### config.mk
export PLATFORM = asap7
export DESIGN_NAME = iqueue_fifo
export DESIGN_NICKNAME = d
export VERILOG_FILES = /design/src/rtl/pkg_dtypes.sv /design/src/rtl/iqueue_fifo_mem.sv /design/src/rtl/iqueue_fifo.sv
export SDC_FILE = /design/constraint.sdc
export NUM_CORES = 1
export LEC_CHECK = 0
export ABC_AREA = 1
export BUFFER_PORTS_ARGS = -buffer_cell BUFx4_ASAP7_75t_R
export CORE_ASPECT_RATIO = 1.4
export CORE_MARGIN = 1
export CORE_UTILIZATION = 30
export CORNER = BC
export CTS_BUF_LIST = BUFx16f_ASAP7_75t_R
export DETAILED_ROUTE_END_ITERATION = 8
export PLACE_DENSITY = 0.54
export REMOVE_ABC_BUFFERS = 1
export SYNTH_ARGS = -nofsm -noshare
export SYNTH_HDL_FRONTEND = slang
export SYNTH_SLANG_ARGS = --single-unit
export TNS_END_PERCENT = 30
### constraint.sdc
# times in ps, capacitances in fF
create_clock -name clk -period 630 [get_ports clk]
set_input_delay 63 -clock clk [delete_from_list [all_inputs] [get_ports clk]]
set_output_delay 63 -clock clk [all_outputs]
set_load 2 [all_outputs]
### src/rtl/pkg_dtypes.sv
// Shared datapath types for the front end and dispatch, including the
// instruction-queue entry format and its pointer/count widths.
package pkg_dtypes;

    localparam int LOG2_IQUEUE_DEPTH = 3;

    typedef logic [LOG2_IQUEUE_DEPTH-1:0] type_iqueue_ptr;
    typedef logic [LOG2_IQUEUE_DEPTH:0]   type_iqueue_count;

    typedef enum logic [2:0] {
        IQ_OP_ALU = 3'd0,
        IQ_OP_MUL = 3'd1,
        IQ_OP_LD  = 3'd2,
        IQ_OP_ST  = 3'd3,
        IQ_OP_BR  = 3'd4
    } type_iqueue_opclass;

    // Renamed operand block; uid tags the instruction through the backend.
    typedef struct packed {
        logic [7:0] uid;
        logic [5:0] rd;
        logic [5:0] rs1;
        logic [5:0] rs2;
    } type_iqueue_opd;

    typedef struct packed {
        type_iqueue_opclass op_class;
        logic [2:0]         funct3;
        logic [31:0]        imm;
        type_iqueue_opd     opd;
        logic [31:0]        pc;
    } type_iqueue_entry;

endpackage

### src/rtl/iqueue_fifo_mem.sv
// Entry storage for the instruction queue: one synchronous write port and
// one asynchronous read port, no reset and no control logic.
module iqueue_fifo_mem #(
    parameter int LOG2_DEPTH  = 3,
    parameter int ENTRY_WIDTH = 8
) (
    input  logic                   clk,
    input  logic                   wr_en,
    input  logic [LOG2_DEPTH-1:0]  wr_addr,
    input  logic [ENTRY_WIDTH-1:0] wr_data,
    input  logic [LOG2_DEPTH-1:0]  rd_addr,
    output logic [ENTRY_WIDTH-1:0] rd_data
);

    localparam int DEPTH = 2 ** LOG2_DEPTH;

    logic [ENTRY_WIDTH-1:0] mem_reg [DEPTH];

    always_ff @(posedge clk) begin
        if (wr_en) begin
            mem_reg[wr_addr] <= wr_data;
        end
    end

    // Combinational read keeps the head visible in the same cycle (fall-through).
    assign rd_data = mem_reg[rd_addr];

endmodule

### src/rtl/iqueue_fifo.sv
// Instruction queue between decode/rename and dispatch: circular buffer with
// valid/ready on both sides, flush on mispredict, occupancy and almost-full.
module iqueue_fifo
    import pkg_dtypes::*;
#(
    parameter int LOG2_DEPTH         = 3,
    parameter int ENTRY_WIDTH        = $bits(type_iqueue_entry),
    parameter int ALMOST_FULL_THRESH = (2 ** LOG2_DEPTH) - 2
) (
    input  logic                   clk,
    input  logic                   reset,
    input  logic                   i_flush,
    input  logic                   i_wr_valid,
    output logic                   o_wr_ready,
    input  logic [ENTRY_WIDTH-1:0] i_wr_entry,
    output logic                   o_rd_valid,
    input  logic                   i_rd_ready,
    output logic [ENTRY_WIDTH-1:0] o_rd_entry,
    output logic [LOG2_DEPTH:0]    o_count,
    output logic                   o_almost_full,
    output logic                   o_empty
);

    localparam logic [LOG2_DEPTH:0] DEPTH_CNT  = {1'b1, {LOG2_DEPTH{1'b0}}};
    localparam logic [LOG2_DEPTH:0] AF_THRESH  = ALMOST_FULL_THRESH[LOG2_DEPTH:0];
    localparam logic [LOG2_DEPTH:0] COUNT_ONE  = {{LOG2_DEPTH{1'b0}}, 1'b1};
    localparam logic [LOG2_DEPTH-1:0] PTR_ONE  = {{(LOG2_DEPTH-1){1'b0}}, 1'b1};

    logic [LOG2_DEPTH-1:0]  wr_ptr_reg, wr_ptr_next;
    logic [LOG2_DEPTH-1:0]  rd_ptr_reg, rd_ptr_next;
    logic [LOG2_DEPTH:0]    count_reg, count_next;
    logic                   push;
    logic                   pop;
    logic                   mem_wr_en;
    logic [ENTRY_WIDTH-1:0] mem_rd_data;

    // Ready and valid come only from the registered count, so neither side
    // sees a combinational path from the other's handshake input.
    assign o_wr_ready = (count_reg != DEPTH_CNT);
    assign o_rd_valid = (count_reg != '0);

    assign push      = i_wr_valid & o_wr_ready;
    assign pop       = o_rd_valid & i_rd_ready;
    assign mem_wr_en = push & ~i_flush;

    always_comb begin
        wr_ptr_next = wr_ptr_reg;
        rd_ptr_next = rd_ptr_reg;
        count_next  = count_reg;
        if (i_flush) begin
            wr_ptr_next = '0;
            rd_ptr_next = '0;
            count_next  = '0;
        end else begin
            if (push) begin
                wr_ptr_next = wr_ptr_reg + PTR_ONE;
            end
            if (pop) begin
                rd_ptr_next = rd_ptr_reg + PTR_ONE;
            end
            case ({push, pop})
                2'b10:   count_next = count_reg + COUNT_ONE;
                2'b01:   count_next = count_reg - COUNT_ONE;
                default: count_next = count_reg;
            endcase
        end
    end

    always_ff @(posedge clk or posedge reset) begin
        if (reset) begin
            wr_ptr_reg <= '0;
            rd_ptr_reg <= '0;
            count_reg  <= '0;
        end else begin
            wr_ptr_reg <= wr_ptr_next;
            rd_ptr_reg <= rd_ptr_next;
            count_reg  <= count_next;
        end
    end

    iqueue_fifo_mem #(
        .LOG2_DEPTH  (LOG2_DEPTH),
        .ENTRY_WIDTH (ENTRY_WIDTH)
    ) u_mem (
        .clk     (clk),
        .wr_en   (mem_wr_en),
        .wr_addr (wr_ptr_reg),
        .wr_data (i_wr_entry),
        .rd_addr (rd_ptr_reg),
        .rd_data (mem_rd_data)
    );

    // Storage is never reset, so the head is masked to zero while empty.
    assign o_rd_entry    = o_rd_valid ? mem_rd_data : '0;
    assign o_count       = count_reg;
    assign o_empty       = (count_reg == '0);
    assign o_almost_full = (count_reg >= AF_THRESH);

endmodule

==> summary.md <==
| Metric | Value |
|---|---|
| Clk slew on worst S/H paths | `22 ps` |
| P_leak | `338 nW` |
| Core box area | `1780 µm²` |
| Max_slew headroom | `0.0165` |
| Synth top area cells | `DFFHQNx1 42%, AO21x1 25%, OAI21x1 19%, BUFx2 3.8%, NAND2x1 1.8%` |
| Total power | `8.18 mW` |
| Synth top area share | `0.417` |
| Kind of cell adding the most delay to the critical path | `buffers and inverters` |
| Syn Area/Cell | `approximately 0.13 µm²` |
| XOR/XNOR share of the synthesized area | `0.000896` |
| CP required | `567 ps` |
| Crit path buffers/inverters | `4` |
| Ports | `205` |
| Final Critical Period | `561 ps` |
| Via density | `8.42` |
| Gp weighted congestion | `roughly 0.52` |
| Number of flip-flops under the largest register name | `768` |
| Clk Latency, worst-skew pair | `between 60 and 70 ps` |
| Net count, final | `between 4k and 5k` |
| Postcts setup bufs | `0` |
| Cts repair resizes | `0` |
| Largest net degree at the start of global routing | `approximately 130` |
| Dpl hpwl | `just under 8000 µm` |
| Final setup fails | `0` |
| CTS Hold Bufs | `0` |
| Pre-antenna DRT Iters | `4` |
| Final core utilization | `0.315` |
| FFs w/ async S/R, synth | `0.0129` |
| CTS root buf | `BUFx16f` |
| Share of cells above drive strength 1 | `0.0914` |
| Max frequency | `1780 MHz` |
| Die Footprint | `1970 µm²` |
| Initial core utilization | `0.301` |
| Initial drt markers | `756` |
| Maximum VDD drop | `0.00538 V` |
| Fillers | `8014` |
| Crit path max fanout | `77` |
| Setup TNS | `0 ps` |
| Reg2Reg Depth | `7` |
| Pwr Density | `14600 nW/µm²` |
| Largest family of logic cells by synthesized area | `compound AO/OA/AOI/OAI gates` |
| CTS Sinks | `778` |
| Critical path capture point type | `output pin` |
| Critical path's slowest cell | `INVx3` |
| Ant diodes | `0` |
| Final Hold Fails | `0` |
| Layout Skew | `8.85 ps` |
| Post-Layout Cell Count | `4467` |
| P&R area growth vs syn | `4.48%` |
| Placed insts | `around 4.4k` |
| Final Hold Slack | `just under 10 ps` |
| Critical path class | `reg -> out` |
| Routed Antenna Nets | `0` |
| CTS tree | `done` |
| Total Routing Usage GR | `0.0839` |
| Die width | `37.8 µm` |
| Post-Synthesis Cells | `between 4k and 5k` |
| Clock Path Buffers | `3` |
| CP Depth | `9` |
| Post-synthesis adder-cell area fraction | `0.000380` |
| Commonest cells post-synth | `1540 x AO21x1, 873 x OAI21x1, 768 x DFFHQNx1` |
| Crit path launch type | `flop` |
| First-pass GRT wire length | `20900 µm` |
| Row count | `approximately 190` |
| YS warnings | `1` |
| Num CTS Buffers | `42` |
| Vias | `37.6k` |
| Sequential fraction of the synthesis area | `0.424` |
| Part of the cycle the worst path needs | `0.891` |
| Synth Register Bits | `778` |
| DRC | `0` |
| Die Y | `52.1 µm` |
| H-Tree Depth | `2` |
| Max Cap Violations | `0` |
| Status | `finished clean` |
| Simple-gate share of the synthesized area | `0.0550` |
| Post-Route WL | `14300 µm` |
| Area of the mapped netlist | `537 µm²` |
| Most frequent cell after synthesis | `AO21x1` |
| Routed length per instance | `3.19 µm` |
| Crit-path max cell delay | `98 ps` |
| CP cell instances | `BUFx6f, INVx3, BUFx6f, AO21x1, AO21x1, NAND2x1, OAI21x1, NOR2x1, BUFx4` |
| Post-synthesis compound-gate area fraction | `0.442` |
| Hold WC Path Type | `in -> async` |
| Post-synthesis cell type count | `27` |
| Vias in the first global route | `between 30k and 40k` |
| RSZ-0062 raised after global routing | `no` |
| Ys flop type | `DFFHQNx1` |
| Arr. time, crit path | `498 ps` |
| Grt total ovfl | `0` |
| Max Slew Vio Count | `0` |
| # port buffers | `204` |
| Least-Margin Pin Slew | `between 300 and 400 ps` |
| Synth area leader | `DFFHQNx1` |
## cell type report
class                      count  area, µm²  share of cell area
multi-input combinational   2753        268               0.477
tap                          463       13.5              0.0241
sequential                   778        228               0.406
tie                           10      0.437            0.000779
clock buffer                  46       14.8              0.0263
inverter                     116       5.25             0.00935
clock inverter                32       2.87             0.00512
timing repair buffer         269       28.8              0.0514
## placed cells by master (no fill, tap or decap), types with 2 or more instances in the layout
master          n
INVx5           2
DFFASRHQNx1    10
INVx6           2
XOR2x2          3
NAND2x2         9
CKINVDCx10      2
AND3x1        100
INVx3           8
NOR2x1        103
INVx2          15
BUFx6f         34
INVx1         117
TIEHIx1        10
BUFx4         204
BUFx16f        46
NAND2x1       109
BUFx3          30
AOI21x1         5
AND3x4          2
DFFHQNx1      768
NOR2x2          4
OAI21x1       873
AO21x1       1540
## logic make-up after synthesis
kind of cell / Yosys count
AOI/OAI and AO/OA: 2419
adders and majority gates: 1
and+or+nand+nor: 330
xor gates and xnor gates: 3
other: 1
buffers and inverters: 525
DFF: 778
## per-layer routing
layer | vias to the layer above | wire, µm | track usage
M1 | 14014 | - | -
M2 | 21835 | 5930 | 0.202
M3 | 1576 | 7200 | 0.178
M4 | 193 | 855 | 0.0123
M5 | 0 | 270 | 0.0125
M6 | 0 | 0 | 0
M7 | - | 0 | 0
## metrics by stage
stage	setup WS [ps]	area [µm²]
3_5_place_dp	205	544
4_1_cts	119	561
6_report	68.9	561
2_1_floorplan	-2294	501
5_1_grt	67.1	561
3_3_place_gp	201	544
## power breakdown
| part | internal, mW | switching [mW] |
|---|---|---|
| sequential | 2.92 | 0.314 |
| combinational | 1.68 | 1.86 |
| clock | 0.690 | 0.716 |
## worst reg2reg max path: stages, from the launching register on
cell         delay [ps]
DFFASRHQNx1          61
INVx3                20
NOR2x2               12
AOI21x1              23
AND3x4               52
NAND2x2             122
BUFx3                81
OAI21x1              20
## worst paths after layout
kind                                           startpoint                              to  slack [ps]
max reg2reg                        o_count[2]$_DFFE_PP0P_  u_mem.mem_reg[5][27]$_DFFE_PP_         223
max                             rd_ptr_reg[1]$_DFFE_PP0P_                   o_rd_entry[9]          69
min reg2reg                u_mem.mem_reg[4][94]$_DFFE_PP_  u_mem.mem_reg[4][94]$_DFFE_PP_          43
max in group asynchronous                           reset       wr_ptr_reg[0]$_DFFE_PP0P_         597
min                                                 reset       rd_ptr_reg[1]$_DFFE_PP0P_          10
min in group clk                                  i_flush       rd_ptr_reg[1]$_DFFE_PP0P_          14
Note: power is estimated with default switching activity, not from simulation.
